==> src/rtl/seq_detect_param.sv <==
// seq_detect_param: runtime-configurable serial bit-sequence detector.
// A pattern of 1..MAX_LEN bits plus an overlap mode is loaded via cfg_load;
// every occurrence in the qualified bit stream yields a registered one-cycle
// match pulse. Optional saturating match counter under `SEQ_DET_CNT_EN`;
// without the macro, match_cnt is tied to zero.
module seq_detect_param #(
  parameter int MAX_LEN = 8,
  parameter int LEN_W   = $clog2(MAX_LEN) + 1,
  parameter int CNT_W   = 8
) (
  input  logic               clk,
  input  logic               reset,
  input  logic               in_valid,
  input  logic               in_bit,
  input  logic               cfg_load,
  input  logic [MAX_LEN-1:0] cfg_pattern,
  input  logic [LEN_W-1:0]   cfg_len,
  input  logic               cfg_overlap,
  output logic               configured,
  output logic               match,
  output logic               cfg_err,
  output logic [CNT_W-1:0]   match_cnt
);

  typedef enum logic {S_UNCFG, S_RUN} state_t;

  state_t             state_q, state_d;
  logic [MAX_LEN-1:0] hist_q, hist_d;
  logic [MAX_LEN-1:0] pat_q, pat_d;
  logic [LEN_W-1:0]   len_q, len_d;
  logic [LEN_W-1:0]   fill_q, fill_d;
  logic               ovl_q, ovl_d;
  logic               match_q, match_d;
  logic               err_q, err_d;

  logic [MAX_LEN-1:0] len_mask;
  logic [MAX_LEN-1:0] hist_new;
  logic [LEN_W-1:0]   fill_inc;
  logic               hit;
  logic               cfg_ok;

  // Mask selecting the low len_q history bits that take part in the compare.
  always_comb begin
    len_mask = '0;
    for (int i = 0; i < MAX_LEN; i++) len_mask[i] = (i < int'(len_q));
  end

  // Candidate history/fill if a bit is accepted, and the match compare on them.
  always_comb begin
    hist_new = {hist_q[MAX_LEN-2:0], in_bit};
    fill_inc = (fill_q == LEN_W'(MAX_LEN)) ? fill_q : fill_q + 1'b1;
    hit      = (((hist_new ^ pat_q) & len_mask) == '0) && (fill_inc >= len_q);
    cfg_ok   = (cfg_len != '0) && (cfg_len <= LEN_W'(MAX_LEN));
  end

  // Next state: cfg_load takes priority and swallows any bit on the same edge.
  always_comb begin
    state_d = state_q;
    hist_d  = hist_q;
    pat_d   = pat_q;
    len_d   = len_q;
    fill_d  = fill_q;
    ovl_d   = ovl_q;
    match_d = 1'b0;
    err_d   = 1'b0;
    if (cfg_load) begin
      if (cfg_ok) begin
        state_d = S_RUN;
        pat_d   = cfg_pattern;
        len_d   = cfg_len;
        ovl_d   = cfg_overlap;
        hist_d  = '0;
        fill_d  = '0;
      end else begin
        err_d = 1'b1;
      end
    end else if (in_valid && state_q == S_RUN) begin
      hist_d  = hist_new;
      // Non-overlap restarts the fill so the next match needs len fresh bits.
      fill_d  = (hit && !ovl_q) ? '0 : fill_inc;
      match_d = hit;
    end
  end

  // State and registered outputs.
  always_ff @(posedge clk) begin
    if (reset) begin
      state_q <= S_UNCFG;
      hist_q  <= '0;
      pat_q   <= '0;
      len_q   <= '0;
      fill_q  <= '0;
      ovl_q   <= 1'b0;
      match_q <= 1'b0;
      err_q   <= 1'b0;
    end else begin
      state_q <= state_d;
      hist_q  <= hist_d;
      pat_q   <= pat_d;
      len_q   <= len_d;
      fill_q  <= fill_d;
      ovl_q   <= ovl_d;
      match_q <= match_d;
      err_q   <= err_d;
    end
  end

  assign configured = (state_q == S_RUN);
  assign match      = match_q;
  assign cfg_err    = err_q;

`ifdef SEQ_DET_CNT_EN
  logic [CNT_W-1:0] cnt_q, cnt_d;

  // Saturating count, bumped on the same edge that sets match.
  always_comb begin
    cnt_d = cnt_q;
    if (match_d && cnt_q != '1) cnt_d = cnt_q + 1'b1;
  end

  // Counter register; cfg_load leaves it alone, only reset clears it.
  always_ff @(posedge clk) begin
    if (reset) cnt_q <= '0;
    else       cnt_q <= cnt_d;
  end

  assign match_cnt = cnt_q;
`else
  assign match_cnt = '0;
`endif

endmodule

==> config.mk <==
export PLATFORM = asap7
export DESIGN_NAME = seq_detect_param
export DESIGN_NICKNAME = d
export VERILOG_FILES = /design/src/rtl/seq_detect_param.sv
export SDC_FILE = /design/constraint.sdc
export NUM_CORES = 1
export LEC_CHECK = 0
export ABC_AREA = 1
export BUFFER_PORTS_ARGS = -buffer_cell BUFx2_ASAP7_75t_R
export CORE_UTILIZATION = 58
export CORNER = BC
export CTS_BUF_LIST = BUFx8_ASAP7_75t_R
export DETAILED_ROUTE_END_ITERATION = 12
export PLACE_DENSITY = 0.84
export SYNTH_ARGS = -nofsm -noshare
export SYNTH_HDL_FRONTEND = slang
export SYNTH_SLANG_ARGS = --single-unit
==> constraint.sdc <==
# times in ps, capacitances in fF
create_clock -name clk -period 210 [get_ports clk]
set_clock_uncertainty 10 [all_clocks]
set_input_delay 0 -clock clk [delete_from_list [all_inputs] [get_ports clk]]
set_output_delay 0 -clock clk [all_outputs]
set_load 2 [all_outputs]
==> asap7_excerpts/config.mk <==
# From asap7/config.mk (excerpt)
# The design's config.mk overrides what is set with ?=.
export DONT_USE_CELLS          = *x1p*_ASAP7* *xp*_ASAP7*
export DONT_USE_CELLS          += SDF* ICG*
export IO_PLACER_H             ?= M4
export IO_PLACER_V             ?= M5
export PLACE_DENSITY ?= 0.60
export MIN_ROUTING_LAYER       ?= M2
export MIN_CLK_ROUTING_LAYER   ?= M4
export MAX_ROUTING_LAYER       ?= M7
==> asap7_excerpts/tech.lef <==
# From asap7/lef/asap7_tech_1x_201209.lef (excerpt)
LAYER M1
  TYPE ROUTING ;
  DIRECTION VERTICAL ;
  PITCH 0.036 ;
  WIDTH 0.018 ;
END M1
LAYER M2
  TYPE ROUTING ;
  DIRECTION HORIZONTAL ;
  WIDTH 0.018 ;
  PITCH 0.045 0.036 ;
END M2
LAYER M3
  TYPE ROUTING ;
  DIRECTION VERTICAL ;
  PITCH 0.036 ;
  WIDTH 0.018 ;
END M3
LAYER M4
  TYPE ROUTING ;
  DIRECTION HORIZONTAL ;
  PITCH 0.048 ;
  WIDTH 0.024 ;
END M4
LAYER M5
  TYPE ROUTING ;
  DIRECTION VERTICAL ;
  PITCH 0.048 ;
  WIDTH 0.024 ;
END M5
LAYER M6
  TYPE ROUTING ;
  DIRECTION HORIZONTAL ;
  PITCH 0.064 ;
  WIDTH 0.032 ;
END M6
LAYER M7
  TYPE ROUTING ;
  DIRECTION VERTICAL ;
  PITCH 0.064 ;
  WIDTH 0.032 ;
  TYPE ROUTING ;
  DIRECTION VERTICAL ;
END M7
# From asap7/lef/asap7sc7p5t_28_R_1x_220121a.lef (excerpt)
SITE asap7sc7p5t
  CLASS CORE ;
  SIZE 0.054 BY 0.270 ;
END asap7sc7p5t
==> asap7_excerpts/setRC.tcl <==
# From asap7/setRC.tcl (excerpt)
# Resistance in kohm and capacitance in fF, per um of wire. Final timing uses extracted values instead.
set_layer_rc -layer M2 -resistance 4.62311E-02 -capacitance 1.84542E-01
set_layer_rc -layer M3 -resistance 3.63251E-02 -capacitance 1.53955E-01
set_layer_rc -layer M4 -resistance 2.03083E-02 -capacitance 1.89434E-01
set_layer_rc -layer M5 -resistance 1.93005E-02 -capacitance 1.71593E-01
set_layer_rc -layer M6 -resistance 1.18619E-02 -capacitance 1.76146E-01
set_layer_rc -layer M7 -resistance 1.25311E-02 -capacitance 1.47030E-01
set_wire_rc -signal -resistance 3.23151E-02 -capacitance 1.73323E-01
set_wire_rc -clock -resistance 5.13971E-02 -capacitance 1.44549E-01
==> asap7_excerpts/cells.lib <==
/* An excerpt, not the whole library; the values are those that the flow read. It holds, for a
   selection of cell families, the type with the most total area after synthesis of the first run.
   Some cells of the worst setup path after synthesis of the first run are included. Delay tables
   are given for some arcs of that path, cut to the rows and columns near its slews and loads. Units
   and nominal conditions, the same in each file, are given once. Everything else is left out. */
/* asap7/lib/NLDM/asap7sc7p5t_AO_RVT_FF_nldm_211120.lib.gz */
library (asap7sc7p5t_AO_RVT_FF_nldm_211120) {
  delay_model : table_lookup;
  capacitive_load_unit (1,ff);
  leakage_power_unit : "1pW";
  time_unit : "1ps";
  voltage_unit : "1V";
  nom_temperature : 0;
  nom_voltage : 0.77;
  operating_conditions (PVT_0P77V_0C) {
    process : 1;
    temperature : 0;
    voltage : 0.77;
  }
  lu_table_template (delay_template_7x7_x1) {
    variable_1 : input_net_transition;
    variable_2 : total_output_net_capacitance;
  }
  cell (AOI21x1_ASAP7_75t_R) {
    area : 0.11664;
    pin (Y) {
      direction : output;
      function : "(!A1 * !B) + (!A2 * !B)";
      timing () {
        related_pin : "A2";
        timing_sense : negative_unate;
        timing_type : combinational;
        cell_rise (delay_template_7x7_x1) {
          index_1 ("10, 20");
          index_2 ("0.36, 0.72, 1.44, 2.88");
          values ( \
            "7.76555, 8.77546, 10.6628, 14.3608", \
            "9.39493, 10.5845, 12.7651, 16.7629" \
          );
        }
      }
    }
    pin (A1) {
      direction : input;
      capacitance : 1.23979;
      rise_capacitance : 1.22328;
      fall_capacitance : 1.23979;
    }
    pin (A2) {
      direction : input;
      capacitance : 1.08977;
      rise_capacitance : 1.08884;
      fall_capacitance : 1.08977;
    }
    pin (B) {
      direction : input;
      capacitance : 1.24162;
      rise_capacitance : 1.24162;
      fall_capacitance : 1.23913;
    }
  }
}
/* asap7/lib/NLDM/asap7sc7p5t_OA_RVT_FF_nldm_211120.lib.gz */
library (asap7sc7p5t_OA_RVT_FF_nldm_211120) {
  lu_table_template (delay_template_7x7_x1) {
    variable_1 : input_net_transition;
    variable_2 : total_output_net_capacitance;
  }
  cell (OAI21x1_ASAP7_75t_R) {
    area : 0.11664;
    leakage_power () {
      value : 91.5746;
    }
    pin (Y) {
      direction : output;
      function : "(!A1 * !A2) + (!B)";
      timing () {
        related_pin : "A2";
        timing_sense : negative_unate;
        timing_type : combinational;
        cell_fall (delay_template_7x7_x1) {
          index_1 ("10, 20, 40");
          index_2 ("0.72, 1.44, 2.88");
          values ( \
            "7.03989, 8.62288, 11.5487", \
            "8.36556, 10.1542, 13.3661", \
            "10.1684, 12.3779, 16.1787" \
          );
        }
      }
    }
    pin (A1) {
      direction : input;
      capacitance : 1.23921;
      rise_capacitance : 1.23921;
      fall_capacitance : 1.22492;
    }
    pin (A2) {
      direction : input;
      capacitance : 1.07892;
      rise_capacitance : 1.07761;
      fall_capacitance : 1.07892;
    }
    pin (B) {
      direction : input;
      capacitance : 1.37889;
      rise_capacitance : 1.37827;
      fall_capacitance : 1.37889;
    }
  }
}
/* asap7/lib/NLDM/asap7sc7p5t_SIMPLE_RVT_FF_nldm_211120.lib.gz */
library (asap7sc7p5t_SIMPLE_RVT_FF_nldm_250407) {
  lu_table_template (delay_template_7x7) {
    variable_1 : input_net_transition;
    variable_2 : total_output_net_capacitance;
  }
  cell (NAND2x1_ASAP7_75t_R) {
    area : 0.08748;
    cell_leakage_power : 73.0228;
    leakage_power () {
      value : 73.0228;
    }
    pin (Y) {
      direction : output;
      function : "(!A) + (!B)";
    }
    pin (A) {
      direction : input;
      capacitance : 1.07898;
      rise_capacitance : 1.07898;
      fall_capacitance : 1.04531;
    }
    pin (B) {
      direction : input;
      capacitance : 1.08055;
      rise_capacitance : 1.07894;
      fall_capacitance : 1.08055;
    }
  }
  cell (NAND2x2_ASAP7_75t_R) {
    area : 0.1458;
    pin (Y) {
      direction : output;
      function : "(!A) + (!B)";
      timing () {
        related_pin : "B";
        timing_sense : negative_unate;
        timing_type : combinational;
        cell_rise (delay_template_7x7) {
          index_1 ("10, 20, 40");
          index_2 ("1.44, 2.88");
          values ( \
            "7.92297, 10.0419", \
            "10.1703, 12.9648", \
            "13.4707, 17.103" \
          );
        }
      }
    }
    pin (A) {
      direction : input;
      capacitance : 2.09909;
      rise_capacitance : 2.09909;
      fall_capacitance : 2.03619;
    }
    pin (B) {
      direction : input;
      capacitance : 2.22176;
      rise_capacitance : 2.21795;
      fall_capacitance : 2.22176;
    }
  }
  cell (NOR2x2_ASAP7_75t_R) {
    area : 0.1458;
    pin (Y) {
      direction : output;
      function : "(!A * !B)";
      timing () {
        related_pin : "B";
        timing_sense : negative_unate;
        timing_type : combinational;
        cell_fall (delay_template_7x7) {
          index_1 ("40, 80");
          index_2 ("2.88, 5.76, 11.52");
          values ( \
            "14.6501, 20.1329, 28.7236", \
            "18.793, 26.023, 37.358" \
          );
        }
      }
    }
    pin (A) {
      direction : input;
      capacitance : 2.10831;
      rise_capacitance : 2.03878;
      fall_capacitance : 2.10831;
    }
    pin (B) {
      direction : input;
      capacitance : 2.22658;
      rise_capacitance : 2.22658;
      fall_capacitance : 2.22236;
    }
  }
  cell (XOR2x2_ASAP7_75t_R) {
    area : 0.16038;
    pin (Y) {
      direction : output;
      function : "(A * !B) + (!A * B)";
      timing () {
        related_pin : "A";
        timing_sense : non_unate;
        timing_type : combinational;
        cell_fall (delay_template_7x7) {
          index_1 ("10, 20, 40");
          index_2 ("1.44, 2.88, 5.76");
          values ( \
            "20.2846, 22.86, 27.0952", \
            "23.4707, 26.0325, 30.2648", \
            "28.8609, 31.5017, 35.8033" \
          );
        }
      }
    }
    pin (A) {
      direction : input;
      capacitance : 0.995826;
      rise_capacitance : 0.918719;
      fall_capacitance : 0.995826;
    }
    pin (B) {
      direction : input;
      capacitance : 1.08174;
      rise_capacitance : 1.08174;
      fall_capacitance : 1.0752;
    }
  }
}
/* asap7/lib/NLDM/asap7sc7p5t_SEQ_RVT_FF_nldm_220123.lib */
library (asap7sc7p5t_SEQ_RVT_FF_nldm_220123) {
  lu_table_template (delay_template_7x7) {
    variable_1 : input_net_transition;
    variable_2 : total_output_net_capacitance;
  }
  cell (DFFHQNx1_ASAP7_75t_R) {
    area : 0.2916;
    leakage_power () {
      value : 150.698;
    }
    pin (QN) {
      direction : output;
      function : "IQN";
      timing () {
        related_pin : "CLK";
        timing_sense : non_unate;
        timing_type : rising_edge;
        cell_rise (delay_template_7x7) {
          index_1 ("5, 10, 20");
          index_2 ("5.76, 11.52");
          values ( \
            "51.6495, 67.6078", \
            "53.2093, 69.1807", \
            "55.7888, 71.7458" \
          );
        }
      }
    }
    pin (CLK) {
      direction : input;
      capacitance : 0.52201;
      rise_capacitance : 0.517449;
      fall_capacitance : 0.52201;
    }
    pin (D) {
      direction : input;
      capacitance : 0.62135;
      rise_capacitance : 0.62135;
      fall_capacitance : 0.619256;
    }
    ff (IQN,IQNN) {
      clocked_on : "CLK";
      next_state : "!D";
    }
  }
}
; ---- Use of the excerpt's cells after synthesis of the first run
[synth_cells_by_type]
columns = cell, n, area_um2
row1 = DFFHQNx1, 27, 7.873
row2 = NAND2x1, 23, 2.012
row3 = OAI21x1, 12, 1.400
row4 = XOR2x2, 7, 1.123
row5 = AOI21x1, 9, 1.050
row6 = NAND2x2, 6, 0.875
row7 = NOR2x2, 5, 0.729
row8 = types not in the excerpt (20), 87, 8.209
row9 = total, 176, 23.270

; ---- Worst setup path after synthesis of the first run, arc by arc
; OpenSTA, ideal clock, no wires.
[synth_path_start]
path_kind = register to register
launch_clk_at_ps = 0.0
[synth_arcs]
columns = cell, arc, edges, input_slew_ps, load_fF, arc_delay_ps, out_arrival_ps
row1 = DFFHQNx1, CLK->QN, rise->rise, 0.0, 6.23, 51.4, 51.4
row2 = NOR2x2, B->Y, rise->fall, 44.6, 6.60, 22.1, 73.5
row3 = NAND2x2, B->Y, fall->rise, 26.9, 2.01, 12.5, 86.0
row4 = XOR2x2, A->Y, rise->fall, 14.0, 3.31, 24.8, 110.8
row5 = AOI21x1, A2->Y, fall->rise, 13.5, 2.04, 13.0, 123.7
row6 = NOR2x2, A->Y, rise->fall, 18.1, 3.55, 13.4, 137.1
row7 = NAND3x2, A->Y, fall->rise, 15.4, 4.31, 14.9, 152.0
row8 = OAI21x1, A2->Y, rise->fall, 24.9, 1.09, 9.8, 161.8
row9 = AOI21x1, A2->Y, fall->rise, 12.6, 0.62, 9.0, 170.8
[synth_path_end]
arrival_time_ps = 170.8
t_required_ps = 185.7
slack_ps = 14.9

==> impl_metrics.csv, run 1 <==
group,metric,value,unit
die,placeableCoreArea,38.9,um2
synth,synth_compound_area_frac,0.225,
place,dp_hpwl,311,um
detailed_routing,vias,1658,
clocking,clock_sinks,27,
detailed_routing,via_per_inst,5.72,
synth,synth.most_common_cell,"DFFHQNx1",
synth,synth_comb_area_leader,"simple AND/OR/NAND/NOR gates",
cells_and_area,num_antenna_cells,0,
synth,synth_top_area_cell,"DFFHQNx1",
worst_setup_path,cp.arrival,214,ps
cells_and_area,synthToLayoutAreaGrowth,27.1,%
synth,yosys_register_bits,27,
global_routing,grt_pass1_vias,1762,
synth,synthTopCellsByArea,"DFFHQNx1 (34%), NAND2x1 (8.6%), OAI21x1 (6.0%)",
sta,worst_pin_slew,58.9,ps
detailed_routing,drt_iter0_markers,14,
sta,hold_viol_final,0,
sta,slew_headroom,0.816,
die,die_h,8.33,um
synth,syn_area,23.3,um2
die,num_io_pins,29,
worst_setup_path,r2r-start,"len_q[3]",
place,gp_congestion,0.489,
cells_and_area,layout-drive-gt1-share,0.512,
clocking,path_clk_slew,15,ps
synth,ys_warn_count,1,
sta,setup_viol,0,
clocking,worstSkewPairLatency,36,ps
detailed_routing,routed_wl,434,um
synth,ys.flop_type,"DFFHQNx1",
die,rows,23,
synth,syn_area_per_cell,0.132,um2
global_routing,grt_pass1_wl,739,um
run,max_cap_violations,0,
global_routing,grt_max_degree,25,
cells_and_area,fin_nets,263,
clocking,cts_buffer_depth,2,
sta,fmax,5030,MHz
sta,rsz0062_at_grt,"false",
synth,synth-simple-area-share,0.259,
pwr,finalPower,0.000471,W
global_routing,grt_overflow,0,
synth,synth_sequential_area_ratio,0.338,
die,die_area,69.5,um2
detailed_routing,firstDrtPassIters,3,
cells_and_area,seq_area,7.87,um2
worst_hold_path,hp-class,"input port to register",
clocking,cts_tree,"done",
sta,holdWs,0.806,ps
synth,synth_commonest_cells,"DFFHQNx1 (27), NAND2x1 (23), INVx1 (17)",
sta,finalMaxSlewViolations,0,
worst_hold_path,holdCritStartpoint,"cfg_load",
place,io_buffers,20,
pwr,p_leak,18.6,nW
die,die-width,8.33,um
sta,fin_crit,199,ps
sta,finalSetupTns,0,ps
worst_setup_path,crit_path_end_kind,"register",
die,start_util,0.598,
worst_setup_path,cp_max_fo,6,
clocking,cts_root_buf,"BUFx8",
worst_setup_path,cp.required,225,ps
detailed_routing,ant_nets,0,
synth,ys_types,27,
global_routing,track_usage,0.0839,
worst_setup_path,crit_path_start_kind,"register",
synth,yosys.area_share.xor_xnor,0.0764,
synth,synthArstFlopShare,0,
clocking,post_cts_resized,0,
clocking,cts.htree.levels,1,
synth,synthDominantCellAreaShare,0.338,
synth,netlist_instances,176,
pwr,pwr_density_cell,15900,nW/um2
clocking,cts_buffers,3,
detailed_routing,wl_per_cell,1.50,um
status,outcome,"finished, final reports clean",
synth,synth_adder_area_share,0,
worst_setup_path,crit_start,"len_q[3]",
cells_and_area,multi_input_area,13.0,um2
worst_setup_path,critPathKind,"register to register",
cells_and_area,fillCellCount,170,
detailed_routing,route.detailed.drc,0,
pwr,peakVddDrop,6.89,mV
sta,min_period_over_period,0.947,
-- layer usage --
layer	routed length (um)	global-route usage	up-vias
M1	-	-	693
M2	151	0.159	861
M3	232	0.197	86
M4	38	0.0296	18
M5	12	0.0165	0
M6	0	0	0
M7	0	0	-
-- cell usage in the layout, fill, tap and decap left out, types with 3 or more instances in the layout --
| master | synthesis | final |
|---|---|---|
| INVx1 | 17 | 17 |
| BUFx8 | 0 | 3 |
| AOI21x1 | 9 | 9 |
| BUFx3 | 2 | 4 |
| XNOR2x2 | 3 | 3 |
| OA21x2 | 9 | 9 |
| NOR2x2 | 5 | 5 |
| DFFHQNx1 | 27 | 27 |
| AO32x1 | 7 | 7 |
| NAND2x2 | 6 | 6 |
| AND2x2 | 3 | 3 |
| BUFx2 | 11 | 68 |
| TIELOx1 | 1 | 8 |
| OAI21x1 | 12 | 12 |
| NOR2x1 | 10 | 10 |
| XOR2x2 | 7 | 7 |
| OA211x2 | 9 | 9 |
| NAND2x1 | 23 | 23 |
-- final timing paths --
path                                   end  slack (ps)  cells past startpoint
worst min-delay path               cfg_err         0.8                      5
worst max register to register   fill_q[0]          11                      9
worst min register to register  configured          39                      2
worst max-delay path             fill_q[0]          11                      9
-- metrics by stage --
stage / cell area (um2) / instances / setup slack [ps] / util
global placement: 25.5 / 238 / 15.2 / 0.654
floorplan: 23.6 / 183 / 14.9 / -
CTS: 29.6 / 290 / 10.3 / 0.760
global route: 29.6 / 290 / 4.96 / 0.760
finish: 29.6 / 290 / 11.0 / 0.760
detailed placement: 25.5 / 238 / 11.0 / 0.654
-- registers in the layout (all words and copies together), names as in the netlist --
name and cells:
cfg_err 1, len_q 4, pat_q 8, match 1
configured 1, fill_q 4, ovl_q 1, hist_q 7
-- cell type report --
| type | instances | area share |
|---|---|---|
| multi-input combinational | 112 | 0.441 |
| sequential | 27 | 0.266 |
| timing repair buffer | 72 | 0.179 |
| tap | 46 | 0.0454 |
| inverter | 21 | 0.0350 |
| clock buffer | 3 | 0.0178 |
| tie | 8 | 0.0118 |
| clock inverter | 1 | 0.00296 |
-- critical path: stages (launching register included) --
cell	delay, ps
DFFHQNx1	59
NAND2x2	23
NOR2x2	11
OAI21x1	11
NOR2x1	13
NAND2x2	11
NOR2x2	11
NAND3x2	16
OAI21x1	11
AOI21x1	10
-- report_power, final --
group | total (W) | switching, W | internal [W]
clock network | 0.000134 | 0.0000661 | 0.0000682
logic | 0.000121 | 0.0000616 | 0.0000594
registers | 0.000216 | 0.0000104 | 0.000206
total | 0.000471 | 0.000138 | 0.000333
-- timing repair --
item                      4_1_cts  5_1_grt
setup buffers                   0        0
hold endpoints to repair       25        0
hold buffers                   48        0
-- logic make-up after synthesis --
kind of cell / Yosys count
AOI/OAI and AO/OA: 46
xor gates and xnor gates: 11
DFF: 27
other: 1
buffers and inverters: 36
and+or+nand+nor: 55
No activity file was read; power rests on OpenSTA's default activity.
==> run 2: changes to the inputs <==
--- a/config.mk
+++ b/config.mk
@@ -7,11 +7,11 @@
 export LEC_CHECK = 0
 export ABC_AREA = 1
 export BUFFER_PORTS_ARGS = -buffer_cell BUFx2_ASAP7_75t_R
-export CORE_UTILIZATION = 58
+export CORE_UTILIZATION = 53
 export CORNER = BC
 export CTS_BUF_LIST = BUFx8_ASAP7_75t_R
 export DETAILED_ROUTE_END_ITERATION = 12
-export PLACE_DENSITY = 0.84
+export PLACE_DENSITY = 0.81
 export SYNTH_ARGS = -nofsm -noshare
 export SYNTH_HDL_FRONTEND = slang
 export SYNTH_SLANG_ARGS = --single-unit
==> constraint.sdc (replaced) <==
# times in ps, capacitances in fF
create_clock -name clk -period 165 [get_ports clk]
set_clock_uncertainty 10 [all_clocks]
set_input_delay 0 -clock clk [delete_from_list [all_inputs] [get_ports clk]]
set_output_delay 0 -clock clk [all_outputs]
set_load 2 [all_outputs]
==> run 2 against run 1 <==
Compared with the run above: the run now ends with negative setup slack unresolved; sequential share of layout area is 2.7 points lower; fmax increased by 6.5%; die area up 7.1%; register-to-register slack lost 33 ps; final cell count is 13% higher; sequential cell count unchanged; clock power grew 30%; critical path type unchanged.
==> impl_metrics.csv, run 2 (same netlist as run 1, synthesis figures left out) <==
group,metric,value,unit
status,outcome,"finished with violations",
status,violations,"negative setup slack",
run,max_cap_violations,0,
clocking,clock_sinks,27,
pwr,p_clk_frac,0.276,
global_routing,grt_overflow,0,
die,die-width,8.63,um
worst_setup_path,critPathSlowestCell,"DFFHQNx2",
worst_setup_path,critPathKind,"register to register",
detailed_routing,routed_wl,508,um
clocking,worstSkewPairLatency,37,ps
pwr,seqPwrFrac,0.427,
place,dpl_worst_slack,-25.9,ps
cells_and_area,largest_reg_flops,8,
global_routing,grt_pass1_wl,832,um
worst_setup_path,path_delay_family,"simple AND/OR/NAND/NOR gates",
die,num_io_pins,29,
sta,setup_viol,5,
cells_and_area,layout_commonest_cell,"BUFx2",
pwr,internal_power,0.000446,W
pwr,p_sw_frac,0.295,
global_routing,grt_max_degree,25,
worst_setup_path,crit_path_start_kind,"register",
clocking,postCtsSetupRepairBufs,0,
pwr,p_leak,23.3,nW
worst_setup_path,cp.required,183,ps
cells_and_area,synthToLayoutAreaGrowth,42.0,%
worst_setup_path,cp_max_fo,4,
detailed_routing,via_per_inst,5.83,
place,gp_congestion,0.497,
clocking,path_clk_slew,14,ps
detailed_routing,route.detailed.drc,0,
place,post_dp_cell_area,28.8,um2
cells_and_area,utilization,0.774,
clocking,cts_buffers,3,
pwr,pwr_density_cell,19100,nW/um2
worst_setup_path,cp.arrival,205,ps
sta,slew_headroom,0.823,
detailed_routing,vias,1906,
sta,fin_crit,187,ps
sta,finalWorstSetupSlack,-21.8,ps
die,die_h,8.63,um
sta,hold_viol_final,0,
die,die_area,74.4,um2
place,dp_hpwl,342,um
die,placeableCoreArea,42.7,um2
clocking,cts_tree,"done",
cells_and_area,layout_common_cells,"BUFx2 (68), BUFx3 (34), DFFHQNx1 (24)",
cells_and_area,top_regs,"pat_q: 8 flops, hist_q: 7 flops",
cells_and_area,num_antenna_cells,0,
pwr,peakVddDrop,5.23,mV
cells_and_area,layout-drive-gt1-share,0.588,
clocking,cts_root_buf,"BUFx8",
detailed_routing,ant_nets,0,
worst_hold_path,hp-class,"input port to register",
clocking,cts.htree.levels,1,
sta,fmax,5350,MHz
global_routing,grt_pass1_vias,1913,
detailed_routing,wl_m2,169,um
sta,rsz0062_at_grt,"true",
sta,finalMaxSlewViolations,0,
sta,worst_pin_slew,56.6,ps
sta,min_period_over_period,1.13,
worst_setup_path,crit_chain,"NOR2x2 -> NAND2x2 -> XOR2x2 -> AOI21x1 -> NOR2x2 -> NAND3x2 -> OAI21x1 -> AOI21x1",
cells_and_area,fin_nets,298,
cells_and_area,fin_area,33.0,um2
sta,finalSetupTns,-99.3,ps
worst_setup_path,crit_path_end_kind,"register",
detailed_routing,wl_m4,36,um
detailed_routing,firstDrtPassIters,4,
pwr,switching_power,0.000186,W
sta,holdWs,0.502,ps
worst_setup_path,worst-path-buf-inv,0,
die,rows,24,
worst_setup_path,slowest_delay,48,ps
detailed_routing,wl_per_cell,1.55,um
pwr,p_comb_frac,0.297,
detailed_routing,wl_m3,281,um
detailed_routing,drt_iter0_markers,34,
global_routing,track_usage,0.0871,
place,io_buffers,20,
die,start_util,0.545,
cells_and_area,regMostFlops,"pat_q",
clocking,cts_buffer_depth,2,
-- run 2: changes by cell type in the layout (fill, tap and decap cells not counted), sizes merged --
cell  delta
BUF     +35
-- run 2: final cells by class --
cell class              count  area [um2]
fillers                   188        9.65
inverters                  21        1.04
clock buffers               3       0.525
repair buffers            107        8.66
clock inverters             1      0.0875
multi-input cells         112        13.1
flip-flops and latches     27        7.92
tie cells                   8       0.350
well taps                  48        1.40
-- run 2: per-layer routing --
| metal | track usage | vias to the layer above | part of all wire |
|---|---|---|---|
| M3 | 0.206 | 117 | 0.55 |
| M6 | 0 | 0 | 0 |
| M2 | 0.160 | 1000 | 0.33 |
| M7 | 0 | - | 0 |
| M1 | - | 762 | - |
| M5 | 0.0296 | 0 | 0.039 |
| M4 | 0.0207 | 27 | 0.071 |
-- run 2: path summary, 6_finish.rpt --
check / from / endpoint / slack (ps) / cells past startpoint
setup / recovery: fill_q[0] / fill_q[0] / -22 / 8
hold / removal: reset / fill_q[3] / 0.5 / 5
setup reg to reg: fill_q[0] / fill_q[0] / -22 / 8
hold reg to reg: hist_q[4] / hist_q[5] / 39 / 2
-- run 2: per-stage QoR --
step / cells / total power [W]
6_report: 327 / 0.000632
5_1_grt: 327 / 0.000645
4_1_cts: 325 / 0.000625
3_5_place_dp: 275 / 0.000435
3_3_place_gp: 275 / 0.000432
2_1_floorplan: 183 / 0.000396
-- run 2: worst min-delay path: cells and delay by family --
| kind | cells | cell delay, ps |
|---|---|---|
| compound gates | 1 | 7 |
| buf+inv | 4 | 50 |
-- run 2: timing repair --
| action | 4_1_cts | 5_1_grt |
|---|---|---|
| hold endpoints to repair | 24 | 3 |
| endpoints found under the setup margin | 5 | 6 |
| hold buffers | 46 | 2 |
| resized for setup | 0 | 3 |
| pin swaps | 5 | 2 |
-- run 2: power groups by stage --
stage               registers, W  clock network [W]  logic, W
floorplan               0.000279                  0  0.000118
global placement        0.000278                  0  0.000155
detailed placement      0.000278                  0  0.000157
CTS                     0.000270           0.000172  0.000183
global route            0.000271           0.000180  0.000193
finish                  0.000270           0.000174  0.000188
==> run 3: changes to the inputs <==
--- a/config.mk
+++ b/config.mk
@@ -7,11 +7,11 @@
 export LEC_CHECK = 0
 export ABC_AREA = 1
 export BUFFER_PORTS_ARGS = -buffer_cell BUFx2_ASAP7_75t_R
-export CORE_UTILIZATION = 53
+export CORE_UTILIZATION = 25
 export CORNER = BC
 export CTS_BUF_LIST = BUFx8_ASAP7_75t_R
 export DETAILED_ROUTE_END_ITERATION = 12
-export PLACE_DENSITY = 0.81
+export PLACE_DENSITY = 0.46
 export SYNTH_ARGS = -nofsm -noshare
 export SYNTH_HDL_FRONTEND = slang
 export SYNTH_SLANG_ARGS = --single-unit
==> run 3 against run 2 <==
Compared with the run above: the run still ends with negative setup slack unresolved; final cell count grew 6.4%; worst hold slack is essentially flat; highest routed layer unchanged; final area is 1.3% higher; routed wire length fell by 11%; fmax hardly changed; critical path depth did not move; sequential power about the same; register-to-register slack is essentially flat; global-route usage fell by 4.3 points; non-clock buffer count is 1 lower.
==> impl_metrics.csv, run 3 (same netlist as run 1, synthesis figures left out) <==
group,metric,value,unit
cells_and_area,fin_nets,297,
sta,setup_viol,5,
detailed_routing,drt_iter0_markers,23,
detailed_routing,wl_per_cell,1.30,um
place,gp_congestion,0.531,
global_routing,grt_pass1_vias,1872,
sta,slew_headroom,0.868,
place,dp_hpwl,347,um
pwr,p_leak,23.0,nW
worst_hold_path,hp-class,"input port to register",
die,start_util,0.256,
die,num_io_pins,29,
cells_and_area,layout-drive-gt1-share,0.583,
detailed_routing,vias,1773,
clocking,clock_sinks,27,
sta,finalWorstSetupSlack,-21.8,ps
die,die_h,11.6,um
clocking,cts.htree.levels,1,
place,post_dp_cell_area,29.1,um2
global_routing,grt_overflow,0,
status,outcome,"finished with violations",
sta,holdWs,0.544,ps
detailed_routing,wl_m3,229,um
cells_and_area,largest_reg_flops,8,
sta,rsz0062_at_grt,"true",
global_routing,grt_pass1_wl,782,um
sta,hold_viol_final,0,
cells_and_area,fin_area,33.5,um2
clocking,path_clk_slew,14,ps
detailed_routing,routed_wl,453,um
place,io_buffers,20,
clocking,worstSkewPairLatency,36,ps
detailed_routing,via_per_inst,5.09,
sta,min_period_over_period,1.13,
sta,finalMaxSlewViolations,0,
worst_setup_path,cp.required,181,ps
place,dpl.cell_count,294,
die,rows,35,
die,die_area,136,um2
die,die-width,11.6,um
cells_and_area,fillCellCount,466,
pwr,pwr_density_cell,18500,nW/um2
detailed_routing,wl_m4,19,um
sta,fmax,5350,MHz
worst_setup_path,crit_path_end_kind,"register",
pwr,peakVddDrop,5.11,mV
die,placeableCoreArea,90.8,um2
sta,worst_pin_slew,42.2,ps
clocking,cts_root_buf,"BUFx8",
detailed_routing,firstDrtPassIters,2,
detailed_routing,route.detailed.drc,0,
cells_and_area,layout_commonest_cell,"BUFx2",
cells_and_area,layout_common_cells,"BUFx2 (69), BUFx3 (33), DFFHQNx1 (24)",
cells_and_area,seq_area,7.92,um2
worst_setup_path,critPathKind,"register to register",
sta,fin_crit,187,ps
cells_and_area,num_antenna_cells,0,
global_routing,grt_max_degree,25,
global_routing,track_usage,0.0437,
detailed_routing,ant_nets,0,
run,max_cap_violations,0,
worst_setup_path,cp_max_fo,4,
cells_and_area,top_regs,"pat_q: 8 flops, hist_q: 7 flops",
worst_setup_path,cp.arrival,203,ps
worst_setup_path,crit_path_start_kind,"register",
status,violations,"negative setup slack",
sta,finalSetupTns,-98.2,ps
cells_and_area,synthToLayoutAreaGrowth,43.9,%
cells_and_area,multi_input_area,13.0,um2
cells_and_area,fin_cells,348,
detailed_routing,wl_m2,182,um
clocking,cts_buffers,3,
clocking,cts_buffer_depth,2,
clocking,cts_tree,"done",
cells_and_area,regMostFlops,"pat_q",
-- run 3: final cells by class --
| class | count | share of cell area |
|---|---|---|
| sequential | 27 | 0.236 |
| tap | 70 | 0.0610 |
| inverter | 21 | 0.0309 |
| multi-input combinational | 112 | 0.390 |
| clock buffer | 3 | 0.0157 |
| timing repair buffer | 106 | 0.254 |
| tie | 8 | 0.0105 |
| clock inverter | 1 | 0.00174 |
-- run 3: path summary, 6_finish.rpt --
path / startpoint / to / slack [ps] / depth (start not counted)
worst max-delay path: fill_q[1] / fill_q[3] / -22 / 8
worst min-delay path: cfg_len[3] / len_q[3] / 0.5 / 4
worst max register to register: fill_q[1] / fill_q[3] / -22 / 8
worst min register to register: configured / configured / 38 / 2
-- run 3: report_power, final --
group | switching, W | total, W | internal, W
sequential | 0.00000961 | 0.000272 | 0.000262
clock | 0.0000816 | 0.000167 | 0.0000850
combinational | 0.0000852 | 0.000181 | 0.0000955
total | 0.000176 | 0.000619 | 0.000443
-- run 3: what timing repair did --
item                                    CTS  global route
pin swaps                                 1             5
setup buffers                             0             1
endpoints found under the setup margin    5             5
hold buffers                             49             0
hold endpoints to repair                 24             0
resized for setup                         1             2
-- run 3: critical path, stage by stage (launching register included) --
cell      delay, ps
DFFHQNx2         47
NOR2x2           19
NAND2x2          13
XOR2x2           25
AOI21x1          13
NOR2x2           14
NAND3x2          16
OAI21x1          10
AOI21x1           9
-- run 3: per-layer routing --
metal | up-vias | track usage | share of wire
M1 | 761 | - | -
M2 | 940 | 0.0907 | 0.40
M3 | 50 | 0.0929 | 0.51
M4 | 22 | 0.0115 | 0.042
M5 | 0 | 0.0162 | 0.049
M6 | 0 | 0 | 0
M7 | - | 0 | 0
-- run 3: per-stage QoR --
stage / total power, W / utilization / setup slack [ps]
finish: 0.000619 / 0.369 / -21.8
global route: 0.000640 / 0.369 / -28.4
CTS: 0.000624 / 0.366 / -22.6
detailed placement: 0.000433 / 0.320 / -24.5
global placement: 0.000433 / 0.320 / -22.9
floorplan: 0.000396 / - / -23.4
